===== src/rtl/mem_bus_arbiter_if.sv =====
// Requester, grant/read-return and memory-port signals between the cpu/dma
// requesters, the arbiter and the synchronous memory.
interface mem_bus_arbiter_if #(
  parameter int unsigned AW = 16,
  parameter int unsigned DW = 8
);
  logic          cpu_req;
  logic          cpu_we;
  logic [AW-1:0] cpu_addr;
  logic [DW-1:0] cpu_wdata;
  logic          cpu_gnt;
  logic          cpu_rvld;

  logic          dma_req;
  logic          dma_we;
  logic [AW-1:0] dma_addr;
  logic [DW-1:0] dma_wdata;
  logic          dma_gnt;
  logic          dma_rvld;

  logic [DW-1:0] rdata;

  logic [AW-1:0] mem_addr;
  logic          mem_we;
  logic [DW-1:0] mem_wdata;
  logic [DW-1:0] mem_rdata;

  // Arbiter view
  modport slave (
    input  cpu_req, cpu_we, cpu_addr, cpu_wdata,
    output cpu_gnt, cpu_rvld,
    input  dma_req, dma_we, dma_addr, dma_wdata,
    output dma_gnt, dma_rvld,
    output rdata,
    output mem_addr, mem_we, mem_wdata,
    input  mem_rdata
  );

  // Requester and memory view
  modport master (
    output cpu_req, cpu_we, cpu_addr, cpu_wdata,
    input  cpu_gnt, cpu_rvld,
    output dma_req, dma_we, dma_addr, dma_wdata,
    input  dma_gnt, dma_rvld,
    input  rdata,
    input  mem_addr, mem_we, mem_wdata,
    output mem_rdata
  );
endinterface


===== src/rtl/mem_bus_arbiter.sv =====
// Two-requester (cpu, dma) arbiter for a single synchronous memory port:
// cpu-first out of idle, bounded-streak alternation under contention.
module mem_bus_arbiter #(
  parameter int unsigned AW       = 16,
  parameter int unsigned DW       = 8,
  parameter int unsigned HOLD_MAX = 4
) (
  input logic              CLK,
  input logic              R,
  mem_bus_arbiter_if.slave bus
);

  localparam int unsigned     SW         = $clog2(HOLD_MAX + 1);
  localparam logic [SW-1:0]   STREAK_MAX = SW'(HOLD_MAX);

  typedef enum logic [1:0] {
    LAST_NONE = 2'd0,
    LAST_CPU  = 2'd1,
    LAST_DMA  = 2'd2
  } last_e;

  last_e         last_q, last_d;
  logic [SW-1:0] streak_q, streak_d;
  logic          cpu_rvld_q, dma_rvld_q;

  logic          cpu_gnt_c, dma_gnt_c;
  logic          hold_ok_c;
  logic [SW-1:0] streak_inc_c;
  logic [AW-1:0] addr_c;
  logic [DW-1:0] wdata_c;
  logic          we_c;

  // State register
  always_ff @(posedge CLK) begin
    if (R) begin
      last_q     <= LAST_NONE;
      streak_q   <= '0;
      cpu_rvld_q <= 1'b0;
      dma_rvld_q <= 1'b0;
    end else begin
      last_q     <= last_d;
      streak_q   <= streak_d;
      cpu_rvld_q <= cpu_gnt_c & ~bus.cpu_we;
      dma_rvld_q <= dma_gnt_c & ~bus.dma_we;
    end
  end

  // Grant decision, next state and memory-port mux
  always_comb begin
    cpu_gnt_c    = 1'b0;
    dma_gnt_c    = 1'b0;
    last_d       = LAST_NONE;
    streak_d     = '0;
    hold_ok_c    = (streak_q < STREAK_MAX);
    streak_inc_c = hold_ok_c ? (streak_q + SW'(1)) : STREAK_MAX;
    addr_c       = bus.cpu_addr;
    wdata_c      = bus.cpu_wdata;
    we_c         = 1'b0;

    if (!R) begin
      if (bus.cpu_req && !bus.dma_req) begin
        cpu_gnt_c = 1'b1;
      end else if (bus.dma_req && !bus.cpu_req) begin
        dma_gnt_c = 1'b1;
      end else if (bus.cpu_req && bus.dma_req) begin
        case (last_q)
          LAST_CPU: begin
            cpu_gnt_c = hold_ok_c;
            dma_gnt_c = ~hold_ok_c;
          end
          LAST_DMA: begin
            dma_gnt_c = hold_ok_c;
            cpu_gnt_c = ~hold_ok_c;
          end
          default:  cpu_gnt_c = 1'b1;
        endcase
      end
    end

    // Streak saturates at HOLD_MAX; a change of owner restarts it at 1
    if (cpu_gnt_c) begin
      last_d   = LAST_CPU;
      streak_d = (last_q == LAST_CPU) ? streak_inc_c : SW'(1);
      we_c     = bus.cpu_we;
    end else if (dma_gnt_c) begin
      last_d   = LAST_DMA;
      streak_d = (last_q == LAST_DMA) ? streak_inc_c : SW'(1);
      addr_c   = bus.dma_addr;
      wdata_c  = bus.dma_wdata;
      we_c     = bus.dma_we;
    end
  end

  assign bus.cpu_gnt   = cpu_gnt_c;
  assign bus.dma_gnt   = dma_gnt_c;
  assign bus.cpu_rvld  = cpu_rvld_q;
  assign bus.dma_rvld  = dma_rvld_q;
  assign bus.rdata     = bus.mem_rdata;
  assign bus.mem_addr  = addr_c;
  assign bus.mem_we    = we_c;
  assign bus.mem_wdata = wdata_c;

endmodule


===== src/flat_wrapper.sv =====
// flat-port wrapper written by rule: the top's interface ports become plain ports
module mem_bus_arbiter_flat 
#(
  parameter int unsigned AW       = 16,
  parameter int unsigned DW       = 8,
  parameter int unsigned HOLD_MAX = 4
)
  (CLK, R, bus_cpu_req, bus_cpu_we, bus_cpu_addr, bus_cpu_wdata, bus_cpu_gnt, bus_cpu_rvld, bus_dma_req, bus_dma_we, bus_dma_addr, bus_dma_wdata, bus_dma_gnt, bus_dma_rvld, bus_rdata, bus_mem_addr, bus_mem_we, bus_mem_wdata, bus_mem_rdata);
  mem_bus_arbiter_if #(.AW(AW), .DW(DW)) bus_i ();
  input logic CLK;
  input logic R;
  input wire logic [$bits(bus_i.cpu_req)-1:0] bus_cpu_req;
  input wire logic [$bits(bus_i.cpu_we)-1:0] bus_cpu_we;
  input wire logic [$bits(bus_i.cpu_addr)-1:0] bus_cpu_addr;
  input wire logic [$bits(bus_i.cpu_wdata)-1:0] bus_cpu_wdata;
  output wire logic [$bits(bus_i.cpu_gnt)-1:0] bus_cpu_gnt;
  output wire logic [$bits(bus_i.cpu_rvld)-1:0] bus_cpu_rvld;
  input wire logic [$bits(bus_i.dma_req)-1:0] bus_dma_req;
  input wire logic [$bits(bus_i.dma_we)-1:0] bus_dma_we;
  input wire logic [$bits(bus_i.dma_addr)-1:0] bus_dma_addr;
  input wire logic [$bits(bus_i.dma_wdata)-1:0] bus_dma_wdata;
  output wire logic [$bits(bus_i.dma_gnt)-1:0] bus_dma_gnt;
  output wire logic [$bits(bus_i.dma_rvld)-1:0] bus_dma_rvld;
  output wire logic [$bits(bus_i.rdata)-1:0] bus_rdata;
  output wire logic [$bits(bus_i.mem_addr)-1:0] bus_mem_addr;
  output wire logic [$bits(bus_i.mem_we)-1:0] bus_mem_we;
  output wire logic [$bits(bus_i.mem_wdata)-1:0] bus_mem_wdata;
  input wire logic [$bits(bus_i.mem_rdata)-1:0] bus_mem_rdata;
  assign bus_i.cpu_req = bus_cpu_req;
  assign bus_i.cpu_we = bus_cpu_we;
  assign bus_i.cpu_addr = bus_cpu_addr;
  assign bus_i.cpu_wdata = bus_cpu_wdata;
  assign bus_cpu_gnt = bus_i.cpu_gnt;
  assign bus_cpu_rvld = bus_i.cpu_rvld;
  assign bus_i.dma_req = bus_dma_req;
  assign bus_i.dma_we = bus_dma_we;
  assign bus_i.dma_addr = bus_dma_addr;
  assign bus_i.dma_wdata = bus_dma_wdata;
  assign bus_dma_gnt = bus_i.dma_gnt;
  assign bus_dma_rvld = bus_i.dma_rvld;
  assign bus_rdata = bus_i.rdata;
  assign bus_mem_addr = bus_i.mem_addr;
  assign bus_mem_we = bus_i.mem_we;
  assign bus_mem_wdata = bus_i.mem_wdata;
  assign bus_i.mem_rdata = bus_mem_rdata;
  mem_bus_arbiter #(.AW(AW), .DW(DW), .HOLD_MAX(HOLD_MAX)) u_core (.CLK(CLK), .R(R), .bus(bus_i));
endmodule

===== config.mk =====
export PLATFORM = ihp-sg13g2
export DESIGN_NAME = mem_bus_arbiter_flat
export DESIGN_NICKNAME = d
export VERILOG_FILES = /design/src/rtl/mem_bus_arbiter_if.sv /design/src/rtl/mem_bus_arbiter.sv /design/src/flat_wrapper.sv
export SDC_FILE = /design/constraint.sdc
export NUM_CORES = 1
export LEC_CHECK = 0
export BUFFER_PORTS_ARGS = -buffer_cell sg13g2_buf_2
export CORE_AREA = 18 18 81 84
export DETAILED_ROUTE_END_ITERATION = 8
export DIE_AREA = 0 0 99 102
export GPL_TIMING_DRIVEN = 1
export MAX_ROUTING_LAYER = Metal4
export PLACE_DENSITY = 0.77
export SLEW_MARGIN = 10
export SYNTH_ARGS = -nofsm -noshare
export SYNTH_HDL_FRONTEND = slang
export SYNTH_SLANG_ARGS = --single-unit
export TNS_END_PERCENT = 5

===== constraint.sdc =====
create_clock -name CLK -period 1.2 [get_ports CLK]
set_input_delay 0.12 -clock CLK [delete_from_list [all_inputs] [get_ports CLK]]
set_output_delay 0.12 -clock CLK [all_outputs]
set_load 0.02 [all_outputs]

===== ihp-sg13g2_excerpts/config.mk =====
# From ihp-sg13g2/config.mk (excerpt)
# A value set with ?= is a default, which the design's own settings replace.
export DONT_USE_CELLS += \
sg13g2_lgcp_1 \
sg13g2_sighold \
sg13g2_slgcp_1 \
sg13g2_dfrbp_2
export IO_PLACER_V ?= Metal2
export IO_PLACER_H ?= Metal3
export CORE_MARGIN ?= 17.5
export PLACE_DENSITY ?= 0.65
export MIN_ROUTING_LAYER    ?= Metal2
export MAX_ROUTING_LAYER    ?= Metal5

===== ihp-sg13g2_excerpts/tech.lef =====
# From ihp-sg13g2/lef/sg13g2_tech.lef (excerpt)
LAYER Metal2
  TYPE ROUTING ;
  DIRECTION VERTICAL ;
  PITCH 0.48 ;
  WIDTH 0.20 ;
END Metal2
LAYER Metal3
  TYPE ROUTING ;
  DIRECTION HORIZONTAL ;
  PITCH 0.42 ;
  WIDTH 0.20 ;
END Metal3
LAYER Metal4
  TYPE ROUTING ;
  DIRECTION VERTICAL ;
  PITCH 0.48 ;
  WIDTH 0.20 ;
END Metal4
LAYER Metal5
  TYPE ROUTING ;
  DIRECTION HORIZONTAL ;
  PITCH 0.42 ;
  WIDTH 0.20 ;
END Metal5
# From ihp-sg13g2/lef/sg13g2_stdcell.lef (excerpt)
SITE CoreSite
  CLASS CORE ;
  SIZE 0.48 BY 3.78 ;
END CoreSite

===== ihp-sg13g2_excerpts/setRC.tcl =====
# From ihp-sg13g2/setRC.tcl (excerpt)
# Resistance in kohm and capacitance in pF, per um of wire. Final timing uses extracted values instead.
set_layer_rc -layer Metal2 -resistance 2.53519E-03 -capacitance 1.69121E-04
set_layer_rc -layer Metal3 -resistance 1.54329E-03 -capacitance 1.82832E-04
set_layer_rc -layer Metal4 -resistance 6.31424E-04 -capacitance 1.66454E-04
set_layer_rc -layer Metal5 -resistance 6.84051E-04 -capacitance 8.57431E-05
set_wire_rc -signal -resistance 2.07259E-03 -capacitance 1.73072E-04
set_wire_rc -clock -resistance 2.48603E-03 -capacitance 1.44812E-04

===== ihp-sg13g2_excerpts/cells.lib =====
/* Parts of the Liberty data used for synthesis and timing (excerpt, values as in the source). It
   holds, for a selection of cell families, the type with the most instances after synthesis of the
   first run. Some cells of the worst setup path after synthesis of the first run are included.
   Delay tables are given for some arcs of that path. Further tables are examples, with their first
   few index points only. Everything else is left out. */
/* ihp-sg13g2/lib/sg13g2_stdcell_typ_1p20V_25C.lib */
library (sg13g2_stdcell_typ_1p20V_25C) {
  delay_model : table_lookup;
  capacitive_load_unit (1,pf);
  leakage_power_unit : "1pW";
  time_unit : "1ns";
  voltage_unit : "1V";
  nom_temperature : 25;
  nom_voltage : 1.2;
  operating_conditions (sg13g2_stdcell_typ_1p20V_25C) {
    process : 1;
    temperature : 25;
    voltage : 1.2;
  }
  power_lut_template (POWER_7x7ds1) {
    variable_1 : input_transition_time;
    variable_2 : total_output_net_capacitance;
  }
  lu_table_template (TIMING_DELAY_7x7ds1) {
    variable_1 : input_net_transition;
    variable_2 : total_output_net_capacitance;
  }
  power_lut_template (passive_POWER_7x1ds1) {
    variable_1 : input_transition_time;
  }
  cell (sg13g2_a221oi_1) {
    area : 14.5152;
    cell_leakage_power : 157.856;
    pin (Y) {
      direction : "output";
      function : "!((A1*A2)+(B1*B2)+C1)";
    }
    pin (A1) {
      direction : "input";
      capacitance : 0.00296655;
    }
    pin (A2) {
      direction : "input";
      capacitance : 0.00300247;
    }
    pin (B1) {
      direction : "input";
      capacitance : 0.00292453;
    }
    pin (B2) {
      direction : "input";
      capacitance : 0.00302059;
    }
    pin (C1) {
      direction : "input";
      capacitance : 0.0028559;
    }
  }
  cell (sg13g2_buf_1) {
    area : 7.2576;
    cell_leakage_power : 110.317;
    pin (X) {
      direction : "output";
      function : "A";
    }
    pin (A) {
      direction : "input";
      capacitance : 0.00226339;
    }
  }
  cell (sg13g2_dfrbpq_1) {
    area : 48.9888;
    cell_leakage_power : 510.516;
    pin (Q) {
      direction : "output";
      function : "IQ";
      timing () {
        related_pin : "CLK";
        timing_sense : non_unate;
        timing_type : rising_edge;
        cell_fall (TIMING_DELAY_7x7ds1) {
          index_1 ("0.0186, 0.0966, 0.174, 0.3294, 0.6408, 1.263, 2.5074");
          index_2 ("0.001, 0.0234, 0.039, 0.0648, 0.108, 0.18, 0.3");
          values ( \
            "0.154285, 0.209118, 0.243731, 0.300859, 0.396453, 0.555453, 0.820278", \
            "0.191894, 0.246853, 0.281603, 0.338701, 0.434144, 0.593605, 0.857955", \
            "0.217177, 0.272107, 0.306819, 0.363899, 0.459339, 0.618299, 0.883161", \
            "0.253708, 0.308658, 0.343414, 0.400468, 0.495945, 0.654813, 0.919667", \
            "0.304544, 0.359502, 0.394272, 0.451322, 0.546755, 0.705678, 0.97054", \
            "0.373717, 0.428682, 0.463415, 0.520528, 0.615938, 0.774976, 1.03977", \
            "0.460282, 0.51517, 0.549932, 0.607023, 0.702482, 0.861511, 1.12629" \
          );
        }
      }
    }
    pin (CLK) {
      direction : "input";
      capacitance : 0.00276968;
      internal_power () {
        rise_power (passive_POWER_7x1ds1) {
          index_1 ("0.0186, 0.0966, 0.174");
          values ( \
            "0.0110468, 0.0106605, 0.0106869" \
          );
        }
      }
    }
    pin (D) {
      direction : "input";
      capacitance : 0.00141962;
    }
    pin (RESET_B) {
      direction : "input";
      capacitance : 0.00508666;
    }
    ff (IQ,IQN) {
      clear : "RESET_B'";
      clocked_on : "CLK";
      next_state : "D";
    }
  }
  cell (sg13g2_mux2_1) {
    area : 18.144;
    cell_leakage_power : 246.339;
    pin (X) {
      direction : "output";
      function : "(!S*A0)+(S*A1)";
      internal_power () {
        related_pin : "S";
        rise_power (POWER_7x7ds1) {
          index_1 ("0.0186, 0.0966");
          index_2 ("0.001, 0.0234, 0.039");
          values ( \
            "0.00907677, 0.00945737, 0.00948487", \
            "0.00898543, 0.00934673, 0.00940513" \
          );
        }
      }
    }
    pin (A0) {
      direction : "input";
      capacitance : 0.00278055;
    }
    pin (A1) {
      direction : "input";
      capacitance : 0.00288461;
    }
    pin (S) {
      direction : "input";
      capacitance : 0.00505031;
    }
  }
  cell (sg13g2_nand2b_2) {
    area : 14.5152;
    pin (Y) {
      direction : "output";
      function : "!(!A_N*B)";
      timing () {
        related_pin : "A_N";
        timing_sense : positive_unate;
        timing_type : combinational;
        cell_fall (TIMING_DELAY_7x7ds1) {
          index_1 ("0.0186, 0.0966, 0.174, 0.3294, 0.6408, 1.263, 2.5074");
          index_2 ("0.001, 0.0468, 0.078, 0.1296, 0.216, 0.36, 0.6");
          values ( \
            "0.0842136, 0.188233, 0.254974, 0.364938, 0.548765, 0.855287, 1.36588", \
            "0.122387, 0.226631, 0.293458, 0.40356, 0.587554, 0.894106, 1.40512", \
            "0.148539, 0.254066, 0.320917, 0.431082, 0.615266, 0.92166, 1.43262", \
            "0.18721, 0.295218, 0.362141, 0.472347, 0.656424, 0.963047, 1.47398", \
            "0.240283, 0.354225, 0.421262, 0.53126, 0.715459, 1.02227, 1.53309", \
            "0.305728, 0.43165, 0.497936, 0.608675, 0.79228, 1.09934, 1.60973", \
            "0.386684, 0.53154, 0.601177, 0.71073, 0.894434, 1.20021, 1.71059" \
          );
        }
      }
    }
    pin (A_N) {
      direction : "input";
      capacitance : 0.00219968;
    }
    pin (B) {
      direction : "input";
      capacitance : 0.00561566;
    }
  }
  cell (sg13g2_nor2b_1) {
    area : 9.072;
    cell_leakage_power : 130.258;
    pin (Y) {
      direction : "output";
      function : "!(A+!B_N)";
    }
    pin (A) {
      direction : "input";
      capacitance : 0.00292348;
    }
    pin (B_N) {
      direction : "input";
      capacitance : 0.00226593;
    }
  }
}

-- After elaboration in Yosys (flattened, before gate mapping)
Index checks and enable logic that the tools add are counted.
- add/sub/neg operators: 1
- order comparisons: 1
- equality and inequality tests: 2
- multiplexer cells: 23
- bitwise operators: 5
- reductions and logical operators: 6
- operators by type and width (cell ; number):
    16-bit 2-to-1 mux ; 2
    8-bit 2-to-1 mux ; 2
    3-bit 2-to-1 mux ; 5
    1-bit 2-to-1 mux ; 11
    1-bit case mux with 2 select lines ; 2
    3-bit by 1-bit adder with 3-bit output (second input constant) ; 1
    1-bit logical AND ; 3
    3-bit < comparator (second input constant) ; 1
    1-bit NOT ; 3
    1-bit AND ; 2
    2-bit by 1-bit equality test with 1-bit output (second input constant) ; 1
    2-bit equality test (second input constant) ; 1
    1-bit zero test ; 2
    2-bit 2-to-1 mux ; 1
    2-bit OR reduction ; 1
- register bits: 7
- input port bits: 62
- output and inout bits: 37
- word-level logic and storage cells: 43

-- Longest topological paths before layout
Gate-level depths: netlist of the first run.
- depth after elaboration: 9
- mapped depth: 6
- mapped depth without buffers: 4

-- Least setup slack after synthesis of the first run
Ideal clock, no wire load.
- kind: reg-to-output
- start: register u_core.last_q[0]
- end: output bus_mem_wdata[1]
- arrival: 923 ps
- data required time: 1080 ps
- slack: 157 ps
- cell stages (with the launch flop): 6
- path buffers: 2
- cell sequence: dfrbpq_1 > nand2b_2 > a221oi_1 > buf_8 > buf_16 > mux2_1
- cells in the longest elaborated chain, start to end: 8
- elaborated cells between the ends (all ways): 14
- those cells by class: eq/ne: 2; mux: 12
- RTL lines (item ; RTL line ; text):
    start, declared ; mem_bus_arbiter.sv:22 ; last_e last_q, last_d;
    start signal, assigned ; mem_bus_arbiter.sv:41 ; last_q <= last_d;
    2-bit equality test or 2-bit by 1-bit equality test with 1-bit output (tied branches) ; mem_bus_arbiter.sv:66 ; case (last_q)
    1-bit case mux with 2 select lines * ; mem_bus_arbiter.sv:66 ;
    1-bit 2-to-1 mux * ; mem_bus_arbiter.sv:65 ; end else if (bus.cpu_req && bus.dma_req) begin
    1-bit 2-to-1 mux * ; mem_bus_arbiter.sv:63 ; end else if (bus.dma_req && !bus.cpu_req) begin
    1-bit 2-to-1 mux * ; mem_bus_arbiter.sv:61 ; if (bus.cpu_req && !bus.dma_req) begin
    1-bit 2-to-1 mux * ; mem_bus_arbiter.sv:60 ; if (!R) begin
    via bus_dma_gnt ; flat_wrapper.sv:22 ; output wire logic [$bits(bus_i.dma_gnt)-1:0] bus_dma_gnt;
    8-bit 2-to-1 mux * ; mem_bus_arbiter.sv:85 ; end else if (dma_gnt_c) begin
    8-bit 2-to-1 mux * ; mem_bus_arbiter.sv:81 ; if (cpu_gnt_c) begin
    end, declared ; flat_wrapper.sv:27 ; output wire logic [$bits(bus_i.mem_wdata)-1:0] bus_mem_wdata;
Mark *: on every way through the listed nets, which the timed path passes. The rest lies on a longest branch.

-- Worst setup path in the final report of the first run
- start: register u_core.last_q[0]
- end: output bus_mem_addr[5]
- cells in the longest elaborated chain, start to end: 8
- elaborated cells between the ends (all ways): 14
- those cells by class: eq/ne: 2; mux: 12
- RTL lines (item ; RTL line ; text):
    2-bit equality test or 2-bit by 1-bit equality test with 1-bit output (tied branches) ; mem_bus_arbiter.sv:66 ;
    1-bit case mux with 2 select lines ; mem_bus_arbiter.sv:66 ;
    1-bit 2-to-1 mux ; mem_bus_arbiter.sv:65 ;
    1-bit 2-to-1 mux ; mem_bus_arbiter.sv:63 ;
    1-bit 2-to-1 mux ; mem_bus_arbiter.sv:61 ;
    1-bit 2-to-1 mux ; mem_bus_arbiter.sv:60 ;
    16-bit 2-to-1 mux ; mem_bus_arbiter.sv:85 ;
    16-bit 2-to-1 mux * ; mem_bus_arbiter.sv:81 ;
    end, declared ; flat_wrapper.sv:25 ; output wire logic [$bits(bus_i.mem_addr)-1:0] bus_mem_addr;
Every way passes the cells marked *; elsewhere a longest branch is shown, timed or not.

-- Use of the excerpt's cells after synthesis of the first run
- cells by type (library cell ; number ; area of all instances (µm²)):
    mux2_1 ; 16 ; 290.3
    buf_1 ; 8 ; 58.1
    dfrbpq_1 ; 7 ; 342.9
    nor2b_1 ; 6 ; 54.4
    a221oi_1 ; 4 ; 58.1
    nand2b_2 ; 1 ; 14.5
    types not in the excerpt (14) ; 34 ; 486.2
    all cells ; 76 ; 1304.5

-- Cell delays on the worst setup path before layout of the first run
Ideal clock, no wire load.
- kind: reg-to-output
- launch clock arrival: 0.0000 ns
- arc by arc (library cell ; timing arc ; edges ; slew at the input (ns) ; fanout ; load capacitance (pF) ; arc delay (ns)):
    dfrbpq_1 ; CLK->Q ; rise->fall ; 0.0000 ; 6 ; 0.0152 ; 0.1801
    nand2b_2 ; A_N->Y ; fall->fall ; 0.0553 ; 3 ; 0.0090 ; 0.1204
    a221oi_1 ; A1->Y ; fall->rise ; 0.0509 ; 1 ; 0.0087 ; 0.1878
    buf_8 ; A->X ; rise->rise ; 0.1779 ; 10 ; 0.0754 ; 0.1496
    buf_16 ; A->X ; rise->rise ; 0.0560 ; 10 ; 0.0590 ; 0.0856
    mux2_1 ; S->X ; rise->fall ; 0.0301 ; 1 ; 0.0200 ; 0.1996
- arrival: 0.9231 ns
- data required time: 1.0800 ns
- slack: 0.1569 ns

==> results.txt, run 1 <==
----------------------------------------------------
[GRT]
  Initial antenna violation count ... 0
  Total global routing track utilization ... around 8.8%
  Final global-route overflow total ... 0
  Maximum number of pins on one net before global-route repair ... 9
  Vias in the first global route ... 900
  First-pass GRT wire length ... around 6900 microns

[Critical path]
  Critical path required time ... ~1100 ps
  Max incr delay on CP ... approximately 190 ps
  Slowest-stage cell, CP ... dfrbpq_2
  Launch point of the worst reg-to-reg path ... u_core.last_q[0]$_SDFF_PP0_
  Cell mode on critical path ... buf_8
  Capturing point of the worst reg2reg path ... u_core.streak_q[0]$_SDFF_PP0_
  Critical-path cell list ... nand2b_2 > a221oi_1 > buf_2 > buf_8 > mux2_2 > buf_8
  Crit-path max FO ... 8
  Worst reg2reg setup slack ... around 190 ps
  Depth of the worst register-to-register path ... 6
  Worst Setup End Kind ... output pin
  Arrival time at the worst endpoint ... 1120 ps
  Critical path class ... register to output pin
  Crit start category ... register
  Beginning of the critical path ... u_core.last_q[0]$_SDFF_PP0_

[Power]
  Power density normalized to cell area ... roughly 320 mW/mm^2
  Relative contribution of combinational cells to total power ... approximately 40%
  Peak VDD IR ... 4040 uV
  Total Power ... about 0.00072 W
  Leakage power ... between 100 and 150 nW
  Sequential cell fraction of total power ... a little under half
  Switch share ... between 20% and 30%
  Cell internal pwr ... between 0.0005 and 0.0006 W
  Clock network power share ... 13.8%
  Power spent charging and discharging nets ... between 0.00015 and 0.0002 W

[STA]
  Highest Clock Rate ... slightly above 0.8 GHz
  Post-route fraction of the period consumed by the critical path ... 104%
  RSZ-0062 raised after global routing ... yes
  Final hold violation count ... 0
  Total negative setup slack ... -688 ps
  Final setup fails ... 24
  Minimum setup slack in the final design ... -42.4 ps
  Headroom to the max-slew limit ... roughly 90%
  Post-Route Skew ... 1.19 ps
  Max-slew violation total from the final report ... 0
  Number of max-fanout violations in the final report ... 0
  Final critical delay including setup and external delays ... 1240 ps
  Least-Margin Pin Slew ... roughly 250 ps

[Min path]
  End of the worst hold path ... u_core.bus.cpu_rvld$_SDFF_PP0_
  Hold Startpoint ... bus_cpu_we
  HP Class ... primary input to register
  WHS Path Cells ... 2

[Clock network]
  Number of levels in the clock H-tree ... 1
  TritonCTS clock tree ... done
  Clock insertion delay at the later pin of the skew report ... ~140 ps
  Sinks on the clock net ... 7
  Hold-fix buffers, CTS ... 0
  Longest Clk Path Bufs ... 2
  Clock transition at path regs ... around 40 ps
  CTS Root Buffer Type ... buf_2
  Number of buffers added by the clock tree synthesis step ... 3

[Drt]
  Post-route DRC violation count ... 0
  Wire length on Metal2 ... between 2000 and 3000 microns
  Antenna violation net count after detailed routing ... 0
  Metal4 Routed Length ... ~29 microns
  Wire length after detailed routing ... ~4700 microns
  Via count of the routed design ... about 850
  Violation count after the first detailed-routing iteration ... 61
  Detailed-routing iteration count for the pre-antenna-repair pass ... 4
  WL/cell ... around 28 microns
  Via/cell ratio ... 4.95
  DR WL Metal3 ... 1820 microns

[Synth]
  Warning count from the yosys run ... 1
  Mapped Cells ... 76
  Yosys reg bits ... 7
  Count of cell types in the netlist ... 20
  Cell Area, Synth ... 0.00130 sq mm
  Post-synthesis area per instance ... around 17 sq um
  Part of the Yosys area used for sequential elements ... between 20% and 30%

[Floorplan]
  Tap cells ... 0
  I/O pin count ... about 100
  Row count ... 17
  Horizontal extent of the die ... roughly 100 microns
  Placeable Area ... around 0.0040 sq mm
  Area of the die ... about 0.010 sq mm
  Overall die height ... approximately 100 microns
  Initial Utilization ... about 33%

[Finish]
  Nets ... about 230
  Fraction of layout cells with a size suffix above 1 ... ~60%
  Total inserted antenna cells ... 0
  Layout Area Growth over Synthesis ... 71.8%

[Placed design]
  Post-Place Worst Slack ... 68.3 ps
  Placed wire-length estimate after detailed placement ... 4170 microns
  Final weighted congestion of routability-driven global placement ... 0.815
  Port-buffer cells ... 82

[Outcome]
  Status ... finished, violations left
  Violations in the final reports ... setup timing

[Run]
  Max Cap Viol ... 0

----------------------------------------------------
-- area by class of cell --
class	count	area [sq um]
flip-flops and latches	7	347
clock inverters	1	5.44
multi-input cells	56	777
tie cells	7	50.8
repair buffers	96	1030
fillers	228	1770
clock buffers	3	27.2
inverters	1	5.44
-- power groups by stage --
stage / sequential (W) / combinational, W / clock, W
global placement: 0.000333 / 0.000244 / 0
global route: 0.000331 / 0.000311 / 0.000115
detailed placement: 0.000334 / 0.000250 / 0
floorplan: 0.000335 / 0.000148 / 0
finish: 0.000331 / 0.000291 / 0.0000999
CTS: 0.000330 / 0.000285 / 0.000104
-- cell families (layout without fill, tap and decap cells) --
kind of cell	Yosys count	in the layout	synth area share, %
AOI/OAI and AO/OA	8	8	7.37
xor gates and xnor gates	1	1	1.11
buffers and inverters	12	101	13.6
DFF	7	7	26.3
muxes	24	24	34.5
other	1	7	0.556
and+or+nand+nor	23	23	16.6
-- cells in the mapped netlist --
library cell | number | share of area [%]
inv_1 | 1 | 0.42
tiehi | 1 | 0.56
buf_16 | 2 | 7.0
buf_8 | 1 | 1.8
nand3b_1 | 2 | 1.9
a22oi_1 | 1 | 0.83
xnor2_1 | 1 | 1.1
mux2_2 | 8 | 12
dfrbpq_1 | 7 | 26
mux2_1 | 16 | 22
nand2b_1 | 4 | 2.8
nand2b_2 | 1 | 1.1
and2_1 | 2 | 1.4
nor4_1 | 1 | 0.83
a221oi_1 | 4 | 4.5
a21oi_1 | 3 | 2.1
buf_1 | 8 | 4.5
nor2_1 | 4 | 2.2
nor2b_1 | 6 | 4.2
nor3_1 | 3 | 2.1
-- worst max-delay path, delay by kind of cell (launching register included) --
family,cells,cell delay [ps]
compound gates,1,150
buf+inv,3,350
flops,1,190
mux,1,190
simple gates,1,100
-- worst max-delay path by stage --
stage / end / slack (ps) / cells past startpoint
3_5_place_dp: bus_mem_wdata[3] / 70 / 7
4_1_cts: bus_mem_addr[4] / -50 / 6
5_1_grt: bus_mem_addr[5] / -110 / 6
2_1_floorplan: bus_mem_wdata[1] / 160 / 5
3_3_place_gp: bus_mem_addr[8] / 100 / 7
6_report: bus_mem_addr[5] / -40 / 6
-- metrics by stage --
step	hold slack (ps)	area (sq um)	instances	utilization, %
2_1_floorplan	173	1350	82	-
3_3_place_gp	240	2010	161	50.1
3_5_place_dp	240	2010	161	50.1
6_report	89.1	2240	171	55.9
4_1_cts	85.1	2200	168	54.9
5_1_grt	77.5	2240	171	55.9
-- metal layers --
layer / vias up / share of wire [%] / GRT usage [%]
Metal5: - / 0 / -
Metal4: 0 / 0.61 / 0.0470
Metal3: 8 / 38 / 8.73
Metal2: 383 / 61 / 17.6
Metal1: 455 / - / -
-- sequential cells by signal (all words and copies together), names as in the netlist --
register / count
u_core.streak_q: 3
u_core.last_q: 2
u_core.bus.cpu_rvld: 1
u_core.bus.dma_rvld: 1
-- what timing repair did --
item                       4_1_cts  5_1_grt
gates resized for setup         12        2
setup buffers                    3        3
pin swaps                        3        2
setup endpoints to repair       23       26
-- placed cells by master (no fill, tap or decap) --
cell / n
a221oi_1: 4
mux2_2: 8
tiehi: 7
inv_1: 2
nand2b_2: 1
and2_1: 2
a21oi_1: 3
nor3_1: 3
buf_1: 9
xnor2_1: 1
dfrbpq_2: 2
nor2b_1: 6
nor4_1: 1
buf_2: 78
buf_8: 12
nand3b_1: 2
a22oi_1: 1
nand2b_1: 4
dfrbpq_1: 5
nor2_1: 4
mux2_1: 16
(Power assumes the default switching activity.)
==> inputs of run 2 (changes only) <==
==> constraint.sdc (replaced) <==
create_clock -name CLK -period 1.48 [get_ports CLK]
set_input_delay 0.148 -clock CLK [delete_from_list [all_inputs] [get_ports CLK]]
set_output_delay 0.148 -clock CLK [all_outputs]
set_load 0.02 [all_outputs]
==> results.txt, run 2 (synthesis results as in run 1) <==
----------------------------------------------------
[Floorplan]
  Area of the die ... 0.0101 sq mm (unchanged)
  Placeable Area ... 0.00401 sq mm (unchanged)
  I/O pin count ... 99 (unchanged)
  Initial Utilization ... 32.5% (unchanged)
  Row count ... 17 (unchanged)
  Overall die height ... 102 microns (unchanged)
  Horizontal extent of the die ... 99 microns (unchanged)
  Tap cells ... 0 (unchanged)

[Finish]
  Final-layout fill cell count ... 245 (was 228)
  Register Area ... 347 sq um (unchanged)
  Area taken by multi-input logic gates ... 777 sq um (unchanged)
  Top library cells by usage in the layout, fill and taps aside ... buf_2, mux2_1, mux2_2 (was buf_2, mux2_1, buf_8)
  Final core occ ... 51.4% (was 55.9%)
  Registers with the most flip-flops ... u_core.streak_q (3), u_core.last_q (2) (unchanged)
  Most common cell after layout, fill and taps aside ... buf_2 (unchanged)
  Register name with the most flops ... u_core.streak_q (unchanged)
  Number of flip-flops in the largest register ... 3 (unchanged)
  Fraction of layout cells with a size suffix above 1 ... 61.1% (was 59.1%)
  Total inserted antenna cells ... 0 (unchanged)
  Layout Area Growth over Synthesis ... 57.9% (was 71.8%)
  Nets ... 230 (was 234)

[Placed design]
  Port-buffer cells ... 82 (unchanged)
  Final weighted congestion of routability-driven global placement ... 0.774 (was 0.815)
  Placed wire-length estimate after detailed placement ... 4130 microns (was 4170 microns)
  Post-Place Worst Slack ... 133 ps (was 68.3 ps)

[Critical path]
  Crit-path max FO ... 6 (was 8)
  Critical-path cell list ... nand2b_2 > a221oi_1 > buf_2 > buf_1 > mux2_1 > buf_2 (was nand2b_2 > a221oi_1 > buf_2 > buf_8 > mux2_2 > buf_8)
  Beginning of the critical path ... u_core.last_q[0]$_SDFF_PP0_ (unchanged)
  Cell mode on critical path ... buf_2 (was buf_8)
  Critical path class ... register to output pin (unchanged)
  Depth of the worst register-to-register path ... 5 (was 6)
  Max incr delay on CP ... 210 ps (was 190 ps)
  Arrival time at the worst endpoint ... 1230 ps (was 1120 ps)
  Worst reg2reg setup slack ... 400 ps (was 190 ps)
  Slowest-stage cell, CP ... dfrbpq_2 (unchanged)
  Crit start category ... register (unchanged)
  Critical path required time ... 1330 ps (was 1080 ps)
  Capturing point of the worst reg2reg path ... u_core.streak_q[0]$_SDFF_PP0_ (unchanged)
  Launch point of the worst reg-to-reg path ... u_core.streak_q[2]$_SDFF_PP0_ (was u_core.last_q[0]$_SDFF_PP0_)
  Worst Setup End Kind ... output pin (unchanged)

[Drt]
  Wire length after detailed routing ... 4530 microns (was 4730 microns)
  Via/cell ratio ... 5.04 (was 4.95)
  Via count of the routed design ... 842 (was 846)
  Post-route DRC violation count ... 0 (unchanged)
  Detailed-routing iteration count for the pre-antenna-repair pass ... 4 (unchanged)
  Violation count after the first detailed-routing iteration ... 48 (was 61)
  WL/cell ... 27.1 microns (was 27.6 microns)
  Antenna violation net count after detailed routing ... 0 (unchanged)

[STA]
  Headroom to the max-slew limit ... 85.9% (was 90.1%)
  Max-slew violation total from the final report ... 0 (unchanged)
  Final setup fails ... 0 (was 24)
  Least-Margin Pin Slew ... 355 ps (was 249 ps)
  Final Hold Slack ... 105 ps (was 89.1 ps)
  Number of max-fanout violations in the final report ... 0 (unchanged)
  Highest Clock Rate ... ~0.73 GHz
  Minimum setup slack in the final design ... 102 ps (was -42.4 ps)
  Final critical delay including setup and external delays ... 1380 ps
  Final hold violation count ... 0 (unchanged)
  Post-Route Skew ... 5.01 ps (was 1.19 ps)
  Post-route fraction of the period consumed by the critical path ... between 90% and 100%

[Clock network]
  Clock insertion delay at the later pin of the skew report ... 150 ps (was 140 ps)
  CTS Root Buffer Type ... buf_2 (unchanged)
  TritonCTS clock tree ... done (unchanged)
  Number of levels in the clock H-tree ... 1 (unchanged)
  Number of buffers added by the clock tree synthesis step ... 3 (unchanged)
  Longest Clk Path Bufs ... 2 (unchanged)
  Hold-fix buffers, CTS ... 0 (unchanged)
  Clock transition at path regs ... 50 ps (was 40 ps)
  Sinks on the clock net ... 7 (unchanged)

[Power]
  Leakage power ... 135 nW (was 130 nW)
  Peak VDD IR ... 1650 uV (was 4040 uV)
  Power density normalized to cell area ... 271 mW/mm^2 (was 322 mW/mm^2)

[Run]
  Max Cap Viol ... 0 (unchanged)

[Min path]
  Hold Startpoint ... bus_dma_we (was bus_cpu_we)
  WHS Path Cells ... 2 (unchanged)
  End of the worst hold path ... u_core.bus.dma_rvld$_SDFF_PP0_ (was u_core.bus.cpu_rvld$_SDFF_PP0_)
  HP Class ... primary input to register (unchanged)

[GRT]
  Initial antenna violation count ... 0 (unchanged)
  First-pass GRT wire length ... 6540 microns (was 6890 microns)
  Total global routing track utilization ... 8.44% (was 8.78%)
  Maximum number of pins on one net before global-route repair ... 9 (unchanged)
  Vias in the first global route ... 958 (was 900)
  Final global-route overflow total ... 0 (unchanged)

[Outcome]
  Status ... finished, final reports clean (was finished, violations left)

----------------------------------------------------
==> run 2: changes by cell type in the layout (fill, tap and decap cells not counted) <==
cell | previous run | this run
buf_2 | 78 | 89
buf_8 | 12 | 1
buf_1 | 9 | 4
buf_4 | 0 | 1
==> run 2: power breakdown <==
group | total, W | switching, W | internal (W)
Combinational | 0.000203 | 0.0000897 | 0.000113
Sequential | 0.000269 | 0.00000430 | 0.000265
Clock | 0.0000865 | 0.0000444 | 0.0000420
==> run 2: layout make-up <==
class	count	share of cell area, %
Clock inverter	1	0.264
Tie cell	7	2.47
Multi-Input combinational cell	56	37.7
Sequential cell	7	16.8
Inverter	1	0.264
Clock buffer	3	1.32
Timing Repair Buffer	92	41.1
==> run 2: through the flow <==
| stage | total power (W) | TNS [ps] | std cells | instance area (sq um) |
|---|---|---|---|---|
| after floorplan | 0.000392 | 0 | 82 | 1350 |
| after global placement | 0.000463 | 0 | 159 | 1970 |
| after detailed placement | 0.000468 | 0 | 159 | 1970 |
| after CTS | 0.000558 | 0 | 166 | 2020 |
| after global routing | 0.000589 | -5.54 | 167 | 2060 |
| final | 0.000558 | 0 | 167 | 2060 |
==> run 2: how the worst max path moves through the flow <==
| stage | cells after the start | to | slack [ps] |
|---|---|---|---|
| 5_1_grt | 6 | bus_mem_addr[7] | -2 |
| 3_3_place_gp | 7 | bus_mem_addr[8] | 210 |
| 6_report | 6 | bus_mem_wdata[4] | 100 |
| 2_1_floorplan | 5 | bus_mem_wdata[1] | 410 |
| 4_1_cts | 6 | bus_mem_addr[8] | 2 |
| 3_5_place_dp | 6 | bus_mem_addr[8] | 130 |
==> run 2: routing by layer <==
metal	wire length, microns	track usage [%]	vias up
Metal1	-	-	445
Metal2	2590	15.8	377
Metal3	1830	9.03	20
Metal4	112	0.329	0
Metal5	0	-	-
==> run 2: repair_timing <==
action                                  4_1_cts  5_1_grt
cloned                                        0        0
gates resized for setup                       0        9
endpoints found under the setup margin       15       25
setup buffers                                 3        1
pin swaps                                     1        1
==> run 2: critical path: cells and delay by family, from the launching register on <==
kind / cells / cell delay, ps
mux: 1 / 170
buf+inv: 3 / 360
compound gates: 1 / 210
flops: 1 / 210
simple gates: 1 / 120
==> inputs of run 3 (changes only) <==
==> constraint.sdc (replaced) <==
create_clock -name CLK -period 1.48 [get_ports CLK]
set_input_delay 0 -clock CLK [delete_from_list [all_inputs] [get_ports CLK]]
set_output_delay 0 -clock CLK [all_outputs]
set_load 0.02 [all_outputs]
==> results.txt, run 3 (synthesis results as in run 1) <==
----------------------------------------------------
[Finish]
  Final Instance Area ... 0.00204 sq mm (was 0.00206 sq mm)
  Registers with the most flip-flops ... u_core.streak_q (3), u_core.last_q (2) (unchanged)
  Number of flip-flops in the largest register ... 3 (unchanged)
  Final-layout fill cell count ... 240 (was 245)
  Non-filler instance count after layout ... 165 (was 167)
  Most common cell after layout, fill and taps aside ... buf_2 (unchanged)
  Top library cells by usage in the layout, fill and taps aside ... buf_2, mux2_1, mux2_2 (unchanged)
  Nets ... 228 (was 230)
  Layout Area Growth over Synthesis ... 56.3% (was 57.9%)
  Register name with the most flops ... u_core.streak_q (unchanged)
  Total inserted antenna cells ... 0 (unchanged)
  Fraction of layout cells with a size suffix above 1 ... 57.6% (was 61.1%)

[Drt]
  Violation count after the first detailed-routing iteration ... 25 (was 48)
  Wire length on Metal2 ... 2530 microns (was 2590 microns)
  Post-route DRC violation count ... 0 (unchanged)
  Via count of the routed design ... 812 (was 842)
  Metal4 Routed Length ... 9 microns (was 112 microns)
  Wire length after detailed routing ... 4390 microns (was 4530 microns)
  Antenna violation net count after detailed routing ... 0 (unchanged)
  Detailed-routing iteration count for the pre-antenna-repair pass ... 4 (unchanged)
  WL/cell ... 26.6 microns (was 27.1 microns)
  Topmost layer with routed signal wires ... Metal4 (unchanged)
  Via/cell ratio ... 4.92 (was 5.04)
  DR WL Metal3 ... 1850 microns (was 1830 microns)

[Clock network]
  Clock insertion delay at the later pin of the skew report ... 150 ps (about the same)
  Number of buffers added by the clock tree synthesis step ... 3 (unchanged)
  Post-CTS setup repair buffer count ... 0 (was 3)
  TritonCTS clock tree ... done (unchanged)
  Clock transition at path regs ... 50 ps (about the same)
  CTS Root Buffer Type ... buf_2 (unchanged)
  Number of levels in the clock H-tree ... 1 (unchanged)
  Sinks on the clock net ... 7 (unchanged)
  Longest Clk Path Bufs ... 2 (unchanged)

[STA]
  Final critical delay including setup and external delays ... 1380 ps (about the same)
  Final hold violation count ... 0 (unchanged)
  Headroom to the max-slew limit ... 86.1% (was 85.9%)
  Final setup fails ... 0 (unchanged)
  RSZ-0062 raised after global routing ... no
  Minimum setup slack in the final design ... 103 ps (was 102 ps)
  Total negative setup slack ... 0 ps (unchanged)
  Number of max-fanout violations in the final report ... 0 (unchanged)
  Post-route fraction of the period consumed by the critical path ... 93.1% (about the same)
  Post-Route Skew ... 4.33 ps (was 5.01 ps)
  Least-Margin Pin Slew ... 348 ps (was 355 ps)
  Max-slew violation total from the final report ... 0 (unchanged)
  Highest Clock Rate ... 0.726 GHz (about the same)

[Floorplan]
  Overall die height ... 102 microns (unchanged)
  Tap cells ... 0 (unchanged)
  Placeable Area ... 0.00401 sq mm (unchanged)
  Horizontal extent of the die ... 99 microns (unchanged)
  I/O pin count ... 99 (unchanged)
  Area of the die ... 0.0101 sq mm (unchanged)
  Row count ... 17 (unchanged)
  Initial Utilization ... 32.5% (unchanged)

[Critical path]
  Slowest-stage cell, CP ... mux2_2 (was dfrbpq_2)
  Critical path class ... register to output pin (unchanged)
  Crit start category ... register (unchanged)
  Cell mode on critical path ... buf_1 (was buf_2)
  Arrival time at the worst endpoint ... 1380 ps (was 1230 ps)
  Worst Setup End Kind ... output pin (unchanged)
  Crit-path max FO ... 8 (was 6)
  Cell type group with the largest total delay on the critical path ... buffers and inverters (unchanged)
  Max incr delay on CP ... 230 ps (was 210 ps)
  Launch point of the worst reg-to-reg path ... u_core.last_q[1]$_SDFF_PP0_ (was u_core.streak_q[2]$_SDFF_PP0_)
  Critical path required time ... 1480 ps (was 1330 ps)
  Critical-path cell list ... nand2b_2 > a221oi_1 > buf_1 > buf_1 > mux2_2 > buf_2 (was nand2b_2 > a221oi_1 > buf_2 > buf_1 > mux2_1 > buf_2)
  Beginning of the critical path ... u_core.last_q[0]$_SDFF_PP0_ (unchanged)
  Buffers plus inverters on the worst setup path ... 3 (unchanged)

[Outcome]
  Status ... finished, final reports clean (unchanged)

[GRT]
  First-pass GRT wire length ... 6280 microns (was 6540 microns)
  Final global-route overflow total ... 0 (unchanged)
  Maximum number of pins on one net before global-route repair ... 9 (unchanged)
  Initial antenna violation count ... 0 (unchanged)
  Total global routing track utilization ... 7.95% (was 8.44%)
  Vias in the first global route ... 889 (was 958)

[Placed design]
  Cell count after placement ... 158 (was 159)
  Port-buffer cells ... 82 (unchanged)
  Placed wire-length estimate after detailed placement ... 3990 microns (was 4130 microns)
  Post-Place Worst Slack ... 269 ps (was 133 ps)
  Post-detailed-placement cell area ... 0.00196 sq mm (was 0.00197 sq mm)
  Final weighted congestion of routability-driven global placement ... 0.803 (was 0.774)

[Run]
  Max Cap Viol ... 0 (unchanged)

[Power]
  Peak VDD IR ... 1370 uV (was 1650 uV)
  Total Power ... 0.000551 W (was 0.000558 W)
  Leakage power ... 138 nW (was 135 nW)
  Power density normalized to cell area ... 270 mW/mm^2 (was 271 mW/mm^2)

[Min path]
  HP Class ... primary input to output pin (was primary input to register)
  Hold Startpoint ... bus_mem_rdata[6] (was bus_dma_we)

----------------------------------------------------
## run 3: cell types whose count changed in the layout (fill, tap and decap cells not counted), sizes merged
cell / change
buf: -5
dlygate4sd3: +3
## run 3: worst register-to-register path, delay by kind of cell, from the launching register on
family,cells,stage delay [ps]
AND/OR/NAND/NOR,2,160
flip-flops,1,250
AO/OA/AOI/OAI,2,460
## run 3: metrics by stage
step,hold WS (ps),utilization [%]
final,0.0153,50.9
after global routing,0.261,50.9
after CTS,0.0799,50.9
after detailed placement,0.0799,48.8
after global placement,0.0799,48.8
after floorplan,52.8,-
## run 3: path summary, 6_finish.rpt
| kind | endpoint | slack [ps] | cells past startpoint |
|---|---|---|---|
| setup / recovery | bus_mem_addr[5] | 100 | 6 |
| hold / removal | bus_rdata[6] | 0.02 | 0 |
| setup reg to reg | u_core.streak_q[0]$_SDFF_PP0_ | 480 | 4 |
| hold reg to reg | u_core.streak_q[1]$_SDFF_PP0_ | 320 | 2 |
## run 3: report_power, final
group	internal (W)	switching, W
sequential	0.000264	0.00000443
combinational	0.000112	0.0000876
clock	0.0000419	0.0000412
total	0.000418	0.000133
## run 3: per-layer routing
| layer | track usage (%) | vias to the layer above |
|---|---|---|
| Metal1 | - | 444 |
| Metal2 | 14.6 | 364 |
| Metal3 | 8.92 | 4 |
| Metal4 | 0.0470 | 0 |
| Metal5 | - | - |
## run 3: final cells by class
class,instances,area (sq um),share of cell area (%)
timing repair buffer,90,831,40.7
multi-input combinational,56,777,38.1
sequential,7,343,16.8
tie,7,50.8,2.49
clock buffer,3,27.2,1.33
clock inverter,1,5.44,0.267
inverter,1,5.44,0.267
## run 3: what timing repair did
action / in CTS / in global routing
setup endpoints to repair: 0 / 0
hold buffers: 3 / 0
endpoints found under the hold margin: 4 / 0
gates resized for setup: 0 / 0
